## src/rtl/uart_rx_fifo_if.sv

```systemverilog
// Handshake bundle between the UART byte buffer and its producer/consumer.
// slave = the buffer itself; master = the side that writes bytes and consumes the head.
interface uart_rx_fifo_if #(
  parameter int WIDTH = 8,
  parameter int DEPTH = 16
);
  logic                       in_valid;
  logic [WIDTH-1:0]           in_data;
  logic                       out_valid;
  logic [WIDTH-1:0]           out_data;
  logic                       out_ready;
  logic [$clog2(DEPTH):0]     count;
  logic                       full;
  logic                       empty;
  logic                       overflow;
  logic                       overflow_clear;

  modport slave (
    input  in_valid, in_data, out_ready, overflow_clear,
    output out_valid, out_data, count, full, empty, overflow
  );

  modport master (
    output in_valid, in_data, out_ready, overflow_clear,
    input  out_valid, out_data, count, full, empty, overflow
  );
endinterface

```

## src/rtl/uart_rx_fifo.sv

```systemverilog
// First-word-fall-through byte FIFO behind uart_rx; a byte written at edge N is visible after edge N.
// Backpressure: the consumer stalls via out_ready; bytes arriving while full without a pop are dropped and flagged in sticky overflow.
module uart_rx_fifo #(
  parameter int WIDTH = 8,
  parameter int DEPTH = 16
) (
  input  logic           clk,
  input  logic           reset,
  uart_rx_fifo_if.slave  bus
);
  localparam int AW = $clog2(DEPTH);
  localparam int CW = AW + 1;
  localparam logic [CW-1:0] FULL_CNT = CW'(DEPTH);

  logic [WIDTH-1:0] mem [DEPTH];
  logic [AW-1:0]    wr_ptr;
  logic [AW-1:0]    rd_ptr;
  logic [CW-1:0]    count_q;
  logic [CW-1:0]    count_next;
  logic             full_q;
  logic             empty_q;
  logic             overflow_q;
  logic             push;
  logic             pop;
  logic             drop;

  assign pop  = !empty_q && bus.out_ready;
  // A pop frees the head slot in the same cycle, so a full FIFO can still accept.
  assign push = bus.in_valid && (!full_q || pop);
  assign drop = bus.in_valid && full_q && !pop;

  always_comb begin
    count_next = count_q;
    if (push && !pop) begin
      count_next = count_q + CW'(1);
    end else if (pop && !push) begin
      count_next = count_q - CW'(1);
    end
  end

  always_ff @(posedge clk) begin
    if (reset) begin
      wr_ptr     <= '0;
      rd_ptr     <= '0;
      count_q    <= '0;
      full_q     <= 1'b0;
      empty_q    <= 1'b1;
      overflow_q <= 1'b0;
    end else begin
      if (push) begin
        wr_ptr <= wr_ptr + AW'(1);
      end
      if (pop) begin
        rd_ptr <= rd_ptr + AW'(1);
      end
      count_q <= count_next;
      full_q  <= (count_next == FULL_CNT);
      empty_q <= (count_next == '0);
      // A fresh drop outranks a clear in the same cycle.
      if (drop) begin
        overflow_q <= 1'b1;
      end else if (bus.overflow_clear) begin
        overflow_q <= 1'b0;
      end
    end
  end

  always_ff @(posedge clk) begin
    if (push && !reset) begin
      mem[wr_ptr] <= bus.in_data;
    end
  end

  assign bus.out_valid = !empty_q;
  assign bus.out_data  = empty_q ? '0 : mem[rd_ptr];
  assign bus.count     = count_q;
  assign bus.full      = full_q;
  assign bus.empty     = empty_q;
  assign bus.overflow  = overflow_q;
endmodule

```

## src/flat_wrapper.sv

```systemverilog
// flat-port wrapper written by rule: the top's interface ports become plain ports
module uart_rx_fifo_flat 
#(
  parameter int WIDTH = 8,
  parameter int DEPTH = 16
)
  (clk, reset, bus_in_valid, bus_in_data, bus_out_ready, bus_overflow_clear, bus_out_valid, bus_out_data, bus_count, bus_full, bus_empty, bus_overflow);
  uart_rx_fifo_if #(.WIDTH(WIDTH), .DEPTH(DEPTH)) bus_i ();
  input  logic clk;
  input  logic reset;
  input wire logic [$bits(bus_i.in_valid)-1:0] bus_in_valid;
  input wire logic [$bits(bus_i.in_data)-1:0] bus_in_data;
  input wire logic [$bits(bus_i.out_ready)-1:0] bus_out_ready;
  input wire logic [$bits(bus_i.overflow_clear)-1:0] bus_overflow_clear;
  output wire logic [$bits(bus_i.out_valid)-1:0] bus_out_valid;
  output wire logic [$bits(bus_i.out_data)-1:0] bus_out_data;
  output wire logic [$bits(bus_i.count)-1:0] bus_count;
  output wire logic [$bits(bus_i.full)-1:0] bus_full;
  output wire logic [$bits(bus_i.empty)-1:0] bus_empty;
  output wire logic [$bits(bus_i.overflow)-1:0] bus_overflow;
  assign bus_i.in_valid = bus_in_valid;
  assign bus_i.in_data = bus_in_data;
  assign bus_i.out_ready = bus_out_ready;
  assign bus_i.overflow_clear = bus_overflow_clear;
  assign bus_out_valid = bus_i.out_valid;
  assign bus_out_data = bus_i.out_data;
  assign bus_count = bus_i.count;
  assign bus_full = bus_i.full;
  assign bus_empty = bus_i.empty;
  assign bus_overflow = bus_i.overflow;
  uart_rx_fifo #(.WIDTH(WIDTH), .DEPTH(DEPTH)) u_core (.clk(clk), .reset(reset), .bus(bus_i));
endmodule
```

## config.mk

```make
export PLATFORM = ihp-sg13g2
export DESIGN_NAME = uart_rx_fifo_flat
export DESIGN_NICKNAME = d
export VERILOG_FILES = /design/src/rtl/uart_rx_fifo_if.sv /design/src/rtl/uart_rx_fifo.sv /design/src/flat_wrapper.sv
export SDC_FILE = /design/constraint.sdc
export NUM_CORES = 1
export LEC_CHECK = 0
export ABC_AREA = 1
export BUFFER_PORTS_ARGS = -buffer_cell sg13g2_buf_2
export CORE_MARGIN = 20
export CORE_UTILIZATION = 35
export DETAILED_ROUTE_END_ITERATION = 12
export PLACE_DENSITY = 0.54
export REMOVE_ABC_BUFFERS = 1
export SLEW_MARGIN = 40
export SYNTH_ARGS = -nofsm -noshare
export SYNTH_HDL_FRONTEND = slang
export SYNTH_SLANG_ARGS = --single-unit
```

## constraint.sdc

```tcl
create_clock -name clk -period 1.8 [get_ports clk]
set_input_delay 0.36 -clock clk [delete_from_list [all_inputs] [get_ports clk]]
set_output_delay 0.36 -clock clk [all_outputs]
set_load 0.01 [all_outputs]
```

==> results.sh, run 1 <==
export IMPL_powerDensity_nw_per_um2=591
export IMPL_clockPowerShare=0.392
export IMPL_power_mw=9.79
export IMPL_r2r_end="u_core.mem[0][1]"
export IMPL_finalSetupViolations=0
export IMPL_routedWlPerCell_um=24.4
export IMPL_start_util=0.359
export IMPL_grt_start_max_net_pins=17
export IMPL_outcome="complete, but fails checks"
export IMPL_synth_ff_latch_count=148
export IMPL_syn_to_final_growth_pct=26.3
export IMPL_hold_slack_ps=195
export IMPL_core_area_um2=36500
export IMPL_yosysUniqueCellTypes=25
export IMPL_diodes=0
export IMPL_cts_buffers=49
export IMPL_slew_headroom=0.870
export IMPL_cts_sinks=148
export IMPL_row_count=50
export IMPL_overflow=0
export IMPL_drt_total_wl_um=27100
export IMPL_taps=0
export IMPL_hold_buffers=0
export IMPL_sw_frac_of_total=0.188
export IMPL_crit_path_start_kind="register"
export IMPL_routed_via_density=5.41
export IMPL_timing_final_ws_setup_ps=33.3
export IMPL_seqPwrFrac=0.515
export IMPL_p_int_mw=7.94
export IMPL_grt_pass1_vias=6211
export IMPL_drv_fanout=1
export IMPL_root_buffer="buf_8"
export IMPL_post_route_min_period_ps=1770
export IMPL_regToRegStartpoint="u_core.bus.empty"
export IMPL_dp_hpwl_um=20300
export IMPL_finalInstanceArea_um2=16600
export IMPL_hold_class="in -> reg"
export IMPL_ff_latch_area_um2=7250
export IMPL_final_cell_mix="nand2_1, tiehi, dfrbpq_1, o21ai_1, nand3_1"
export IMPL_dp_cells=1043
export IMPL_vias=6002
export IMPL_die_area_um2=54500
export IMPL_tightest_slew_ps=327
export IMPL_leakage_nw=1330
export IMPL_nNetsFinal=1112
export IMPL_layout_cells_non_filler=1109
export IMPL_gp_congestion=0.493
export IMPL_r2r_cells=8
export IMPL_final_max_slew_viol_count=0
export IMPL_hold_viol=0
export IMPL_endpoint="bus_out_data[4]"
export IMPL_antenna_found_initial=0
export IMPL_fin_skew_ps=3.92
export IMPL_cts_buffer_depth=3
export IMPL_multi_input_area_um2=5120
export IMPL_syn_area_um2=13100
export IMPL_path_class="reg -> out"
export IMPL_max_cap_violations=0
export IMPL_drive_above_1_share=0.133
export IMPL_place_ws_ps=158
export IMPL_rsz0062_at_grt="true"
export IMPL_yosysWarnings=1
export IMPL_cts_tree="built"
export IMPL_htree_num_levels=5
export IMPL_yosysSeqAreaShare=0.553
export IMPL_crit_required_ps=1440
export IMPL_grt_first_pass_wirelength_um=41800
export IMPL_die_height_um=234
export IMPL_die_w_um=234
export IMPL_placed_area_um2=14600
export IMPL_critPathMaxFanout=8
export IMPL_synth_avg_cell_area_um2=15.8
export IMPL_fillers=2220
export IMPL_ant_nets=0
export IMPL_violations="fanout limit"
export IMPL_dr_pass1_iters=4
export IMPL_syn_inst=829
export IMPL_critPathCaptureType="output port"
export IMPL_ioPinCount=30
export IMPL_clkSlewWorstSetupHoldPaths_ps=30
export IMPL_grt_usage=0.0674
export IMPL_io_buffers=29
export IMPL_post_route_period_util=0.982
export IMPL_worst_r2r_setup_slack_ps=380
export IMPL_arrival_ps=1410
export IMPL_clk_latency_ps=370
export IMPL_combPwrFrac=0.093
export IMPL_p_switching_mw=1.84
export IMPL_ir_drop_mv=6.55
export IMPL_drc_errors=0
export IMPL_drt_iter0_markers=342
export IMPL_maxClockFrequency_mhz=566
==> per-layer routing <==
metal   track usage  routed length, µm
Metal5            0                  0
Metal3        0.110              11900
Metal2        0.164              14600
Metal4     0.000721                530
==> final cells by class <==
type | count | area share
Tie cell | 148 | 0.0649
Timing Repair Buffer | 125 | 0.0769
Clock inverter | 12 | 0.00395
Multi-Input combinational cell | 582 | 0.309
Inverter | 45 | 0.0161
Clock buffer | 49 | 0.0909
Sequential cell | 148 | 0.438
==> through the flow <==
step / util / TNS (ps)
global route: 0.454 / -459
finish: 0.454 / 0
global placement: 0.401 / 0
floorplan: - / -4600
detailed placement: 0.401 / 0
CTS: 0.449 / 0
==> state kept, by name, summed over array words and instances (netlist names), named ones only <==
register	cells
u_core.wr_ptr	4
u_core.bus.empty	1
u_core.bus.full	1
u_core.mem	128
u_core.rd_ptr	4
u_core.bus.count	5
u_core.bus.overflow	1
==> logic make-up after synthesis <==
family,after synthesis,share of synthesized area
AND/OR/NAND/NOR,406,0.264
other,1,0.000554
buffers and inverters,98,0.0597
AO/OA/AOI/OAI,175,0.122
XOR/XNOR,1,0.00111
flip-flops,148,0.553
==> Yosys cell counts, drive strengths merged <==
| master | n | area, µm² |
|---|---|---|
| nand2b | 106 | 962 |
| nor2b | 1 | 9.07 |
| o21ai | 145 | 1320 |
| nand4 | 1 | 10.9 |
| dfrbpq | 148 | 7250 |
| nand2 | 166 | 1270 |
| and2 | 1 | 9.07 |
| nor2 | 16 | 123 |
| inv | 45 | 254 |
| buf | 53 | 528 |
| xor2 | 1 | 14.5 |
| nand3 | 107 | 971 |
| nor4 | 2 | 43.5 |
| a21oi | 30 | 278 |
| tiehi | 1 | 7.26 |
| nor3 | 6 | 61.7 |
==> repair_timing <==
item                       4_1_cts  5_1_grt
pin swaps                       13       16
setup endpoints to repair        8        8
setup buffers                    2        3
resized for setup               41       20
gates cloned                     0        0
==> worst max-delay path: stages (launching register included) <==
cell and delay (ps):
dfrbpq_2 200, buf_8 90, buf_8 90, buf_2 80, nand2b_1 40, nand3_1 90, nand3_1 80, nand3_1 170
a21oi_2 110, buf_2 110
==> worst min-delay path by stage <==
stage                                  start  slack (ps)                  end  cells after the start
after floorplan             u_core.rd_ptr[3]         260             register                      1
after global placement      u_core.rd_ptr[3]         270             register                      1
after detailed placement    u_core.mem[0][2]         280     u_core.mem[0][2]                      2
after CTS                 bus_overflow_clear         180  u_core.bus.overflow                      3
after global routing      bus_overflow_clear         170  u_core.bus.overflow                      3
final                     bus_overflow_clear         200  u_core.bus.overflow                      3
==> power by group through the flow <==
stage | Clock, mW | Sequential [mW] | Combinational, mW
finish | 3.84 | 5.04 | 0.907
detailed placement | 0 | 5.08 | 0.860
global route | 4.06 | 5.07 | 1.02
CTS | 3.88 | 5.04 | 0.906
global placement | 0 | 5.08 | 0.854
floorplan | 0 | 5.05 | 0.548
Note: power is estimated with default switching activity, not from simulation.
==> inputs of run 2 (changes only) <==
==> constraint.sdc (replaced) <==
create_clock -name clk -period 1.8 [get_ports clk]
set_input_delay 0.27 -clock clk [delete_from_list [all_inputs] [get_ports clk]]
set_output_delay 0.27 -clock clk [all_outputs]
set_load 0.01 [all_outputs]
==> results.sh, run 2 (same netlist as run 1, synthesis figures left out) <==
export IMPL_grt_usage=0.0667
export IMPL_diodes=0
export IMPL_die_area_um2=54500
export IMPL_hold_slack_ps=104
export IMPL_cts_buffer_depth=3
export IMPL_htree_num_levels=5
export IMPL_worst_path_buf_inv=5
export IMPL_critPathTopFamily="buffers and inverters"
export IMPL_core_area_um2=36500
export IMPL_taps=0
export IMPL_cts_sinks=148
export IMPL_crit_required_ps=1530
export IMPL_post_route_min_period_ps=1720
export IMPL_routed_via_density=5.50
export IMPL_rsz0062_at_grt="true"
export IMPL_violations="fanout limit"
export IMPL_start_util=0.359
export IMPL_ioPinCount=30
export IMPL_drc_errors=0
export IMPL_max_cap_violations=0
export IMPL_arrival_ps=1450
export IMPL_row_count=50
export IMPL_dr_pass1_iters=4
export IMPL_clkSlewWorstSetupHoldPaths_ps=30
export IMPL_path_class="reg -> out"
export IMPL_fin_skew_ps=5.57
export IMPL_overflow=0
export IMPL_top_register="u_core.mem"
export IMPL_crit_top_cell="nand3_1"
export IMPL_dp_cells=1042
export IMPL_root_buffer="buf_8"
export IMPL_critPathCaptureType="output port"
export IMPL_maxClockFrequency_mhz=580
export IMPL_final_max_slew_viol_count=0
export IMPL_ir_drop_mv=15.0
export IMPL_hp_start="bus_overflow_clear"
export IMPL_fillers=2233
export IMPL_drt_iter0_markers=197
export IMPL_drive_above_1_share=0.134
export IMPL_dp_hpwl_um=20200
export IMPL_fin_util=0.451
export IMPL_largest_reg_flops=128
export IMPL_slew_headroom=0.856
export IMPL_ant_nets=0
export IMPL_hold_class="in -> reg"
export IMPL_worst_r2r_setup_slack_ps=350
export IMPL_crit_chain="inv_4 > buf_8 > buf_16 > buf_8 > nand2b_1 > nand3_1 > nand3_1 > nand3_1 > a21oi_2 > buf_2"
export IMPL_syn_to_final_growth_pct=25.4
export IMPL_die_w_um=234
export IMPL_powerDensity_nw_per_um2=595
export IMPL_leakage_nw=1330
export IMPL_vias=6079
export IMPL_drt_total_wl_um=26600
export IMPL_tightest_slew_ps=361
export IMPL_die_height_um=234
export IMPL_drv_fanout=1
export IMPL_cts_buffers=49
export IMPL_grt_start_max_net_pins=17
export IMPL_routedWlPerCell_um=24.0
export IMPL_outcome="complete, but fails checks"
export IMPL_regToRegStartpoint="u_core.bus.empty"
export IMPL_power_mw=9.79
export IMPL_crit_path_start_kind="register"
export IMPL_finalSetupViolations=0
export IMPL_layout_cells_non_filler=1106
export IMPL_cp_slowest_cell="dfrbpq_2"
export IMPL_cts_tree="built"
export IMPL_io_buffers=29
export IMPL_gp_congestion=0.497
export IMPL_grt_first_pass_wirelength_um=41500
export IMPL_antenna_found_initial=0
export IMPL_slowest_delay_ps=210
export IMPL_post_route_period_util=0.958
export IMPL_grt_pass1_vias=6313
export IMPL_setup_tns_ps=0
export IMPL_hold_viol=0
export IMPL_critPathMaxFanout=7
export IMPL_clk_latency_ps=370
export IMPL_final_cell_mix="nand2_1, tiehi, dfrbpq_1, o21ai_1, nand3_1"
export IMPL_nNetsFinal=1109
run 2: changes by cell type in the layout (fill, tap and decap cells not counted):
cell     delta
buf_2       +8
buf_1       -4
buf_4       -3
buf_8       -3
a21oi_1     -1
a21oi_2     +1
buf_16      -1
inv_1       +1
inv_4       -1
run 2: report_power, final:
group / internal, mW / total, mW / switching, mW
combinational: 0.379 / 0.896 / 0.517
sequential: 4.91 / 5.05 / 0.137
clock: 2.65 / 3.84 / 1.19
total: 7.94 / 9.79 / 1.84
run 2: worst register-to-register path, stage by stage (launching register included):
cell      delay [ps]
dfrbpq_1         230
inv_4             40
nand2_2           70
a21oi_2          100
nand2_2           90
nor3_2           260
nand2_2          210
buf_1            200
o21ai_1          130
run 2: area by class of cell:
class,instances,area [µm²],share of cell area
clock buffers,49,1500,0.0915
clock inverters,12,65.3,0.00397
inverters,45,261,0.0159
multi-input cells,582,5120,0.312
flip-flops and latches,148,7250,0.441
tie cells,148,1070,0.0653
repair buffers,122,1160,0.0704
run 2: worst paths after layout:
check                                            to  cells past startpoint
worst max-delay path                bus_out_data[3]                     10
worst min-delay path            u_core.bus.overflow                      3
worst max register to register     u_core.mem[5][3]                      8
worst min register to register     u_core.mem[5][7]                      2
run 2: per-stage QoR:
stage	cell area, µm²	worst slack (ps)
2_1_floorplan	13600	-491
3_3_place_gp	14600	246
3_5_place_dp	14600	89.2
5_1_grt	16400	-28.5
4_1_cts	16200	5.61
6_report	16400	76.4
run 2: metal layers:
layer | track usage | vias to the layer above | wire length, µm
Metal1 | - | 3257 | -
Metal2 | 0.161 | 2743 | 14100
Metal5 | 0 | - | 0
Metal4 | 0 | 0 | 511
Metal3 | 0.111 | 79 | 12000
run 2: what timing repair did:
item | CTS | global route
gates resized for setup | 17 | 35
setup buffers | 3 | 1
hold buffers | 0 | 0
pin swaps | 1 | 12
endpoints found under the setup margin | 8 | 8
==> inputs of run 3 (changes only) <==
- RECOVER_POWER: not set -> 50
==> results.sh, run 3 (same netlist as run 1, synthesis figures left out) <==
export IMPL_ioPinCount=30
export IMPL_hold_viol=0
export IMPL_ir_drop_mv=15.0
export IMPL_drt_total_wl_um=26600
export IMPL_max_cap_violations=0
export IMPL_drt_iter0_markers=199
export IMPL_maxClockFrequency_mhz=581
export IMPL_start_util=0.359
export IMPL_largest_reg_flops=128
export IMPL_path_class="reg -> out"
export IMPL_antenna_found_initial=0
export IMPL_metal4_length_um=520
export IMPL_cts_buffers=49
export IMPL_grt_first_pass_wirelength_um=41500
export IMPL_drive_above_1_share=0.108
export IMPL_outcome="complete, but fails checks"
export IMPL_worst_path_buf_inv=5
export IMPL_cts_sinks=148
export IMPL_cts_tree="built"
export IMPL_gp_congestion=0.497
export IMPL_hold_class="in -> reg"
export IMPL_final_max_slew_viol_count=0
export IMPL_overflow=0
export IMPL_layout_cells_non_filler=1106
export IMPL_hp_start="bus_overflow_clear"
export IMPL_dr_pass1_iters=4
export IMPL_final_common_cell="nand2_1"
export IMPL_diodes=0
export IMPL_finalSetupViolations=0
export IMPL_clk_latency_ps=370
export IMPL_fin_util=0.448
export IMPL_grt_usage=0.0667
export IMPL_crit_path_start_kind="register"
export IMPL_critPathMaxFanout=8
export IMPL_arrival_ps=1450
export IMPL_hold_slack_ps=104
export IMPL_cp_slowest_cell="dfrbpq_2"
export IMPL_root_buffer="buf_8"
export IMPL_post_route_min_period_ps=1720
export IMPL_cts_buffer_depth=3
export IMPL_regToRegStartpoint="u_core.bus.empty"
export IMPL_critPathCaptureType="output port"
export IMPL_drc_errors=0
export IMPL_post_route_period_util=0.957
export IMPL_syn_to_final_growth_pct=24.7
export IMPL_powerDensity_nw_per_um2=598
export IMPL_leakage_nw=1330
export IMPL_taps=0
export IMPL_io_buffers=29
export IMPL_critPathTopFamily="buffers and inverters"
export IMPL_slowest_delay_ps=210
export IMPL_crit_required_ps=1530
export IMPL_drv_fanout=1
export IMPL_row_count=50
export IMPL_metal2Wirelength_um=14100
export IMPL_rsz0062_at_grt="true"
export IMPL_slew_headroom=0.866
export IMPL_tightest_slew_ps=335
export IMPL_vias=6076
export IMPL_grt_pass1_vias=6313
export IMPL_dp_cells=1042
export IMPL_violations="fanout limit"
export IMPL_crit_chain="inv_4 > buf_8 > buf_4 > buf_8 > nand2b_1 > nand3_1 > nand3_1 > nand3_1 > a21oi_2 > buf_2"
export IMPL_routedWlPerCell_um=24.1
export IMPL_hold_buffers=0
export IMPL_grt_start_max_net_pins=17
export IMPL_top_layer="Metal4"
export IMPL_crit_top_cell="nand3_1"
export IMPL_final_cell_mix="nand2_1, tiehi, dfrbpq_1, o21ai_1, nand3_1"
export IMPL_ant_nets=0
export IMPL_wl_metal3_um=12000
export IMPL_dp_hpwl_um=20200
export IMPL_die_height_um=234
export IMPL_clkSlewWorstSetupHoldPaths_ps=30
export IMPL_die_area_um2=54500
export IMPL_core_area_um2=36500
export IMPL_die_w_um=234
export IMPL_nNetsFinal=1109
export IMPL_htree_num_levels=5
export IMPL_routed_via_density=5.49
export IMPL_top_register="u_core.mem"
export IMPL_fin_skew_ps=5.40
run 3: cell count changes in the layout (fill, tap and decap cells not counted), moves of 2 or more:
cell     before  now
nand2_1     148  164
nand2_2      18    2
buf_1        64   72
buf_2        43   35
inv_1        52   54
inv_2         3    1
nor2_1       14   16
nor2_2        2    0
run 3: path summary, 6_finish.rpt:
path,endpoint,slack [ps],cells past startpoint
hold / removal,u_core.bus.overflow,100,3
setup reg to reg,u_core.mem[15][6],220,10
setup / recovery,bus_out_data[3],80,10
hold reg to reg,u_core.mem[0][6],280,2
run 3: timing repair:
item | 4_1_cts | 5_1_grt
endpoints found under the setup margin | 8 | 8
setup buffers | 3 | 1
pin swaps | 1 | 12
resized for setup | 17 | 35
run 3: worst register-to-register path, stage by stage, from the launching register on:
cell,delay (ps)
dfrbpq_1,230
inv_4,40
nand2_1,80
a21oi_1,120
nand2_1,120
nor2_1,80
inv_1,60
nor2_1,180
nand2_1,230
buf_1,190
o21ai_1,110
run 3: cell type report:
cell class / instances / area (µm²)
Fill cell: 2255 / 20100
Sequential cell: 148 / 7250
Multi-Input combinational cell: 582 / 5050
Clock buffer: 49 / 1500
Timing Repair Buffer: 122 / 1140
Tie cell: 148 / 1070
Inverter: 45 / 258
Clock inverter: 12 / 65.3
run 3: power breakdown:
group          total (mW)  internal [mW]  switching, mW
logic               0.884          0.370          0.514
clock network        3.84           2.65           1.19
registers            5.05           4.91          0.136
run 3: layer usage:
metal	vias up	GRT usage
Metal1	3262	-
Metal2	2745	0.161
Metal3	69	0.111
Metal4	0	0
Metal5	-	0
run 3: metrics by stage:
stage | instance area [µm²] | TNS (ps) | setup slack (ps) | power, mW
after floorplan | 13600 | -3880 | -491 | 5.60
after global placement | 14600 | 0 | 246 | 5.93
after global routing | 16300 | -74.6 | -28.5 | 10.1
final | 16300 | 0 | 78.1 | 9.77
after CTS | 16200 | 0 | 5.61 | 9.81
after detailed placement | 14600 | 0 | 89.2 | 5.94
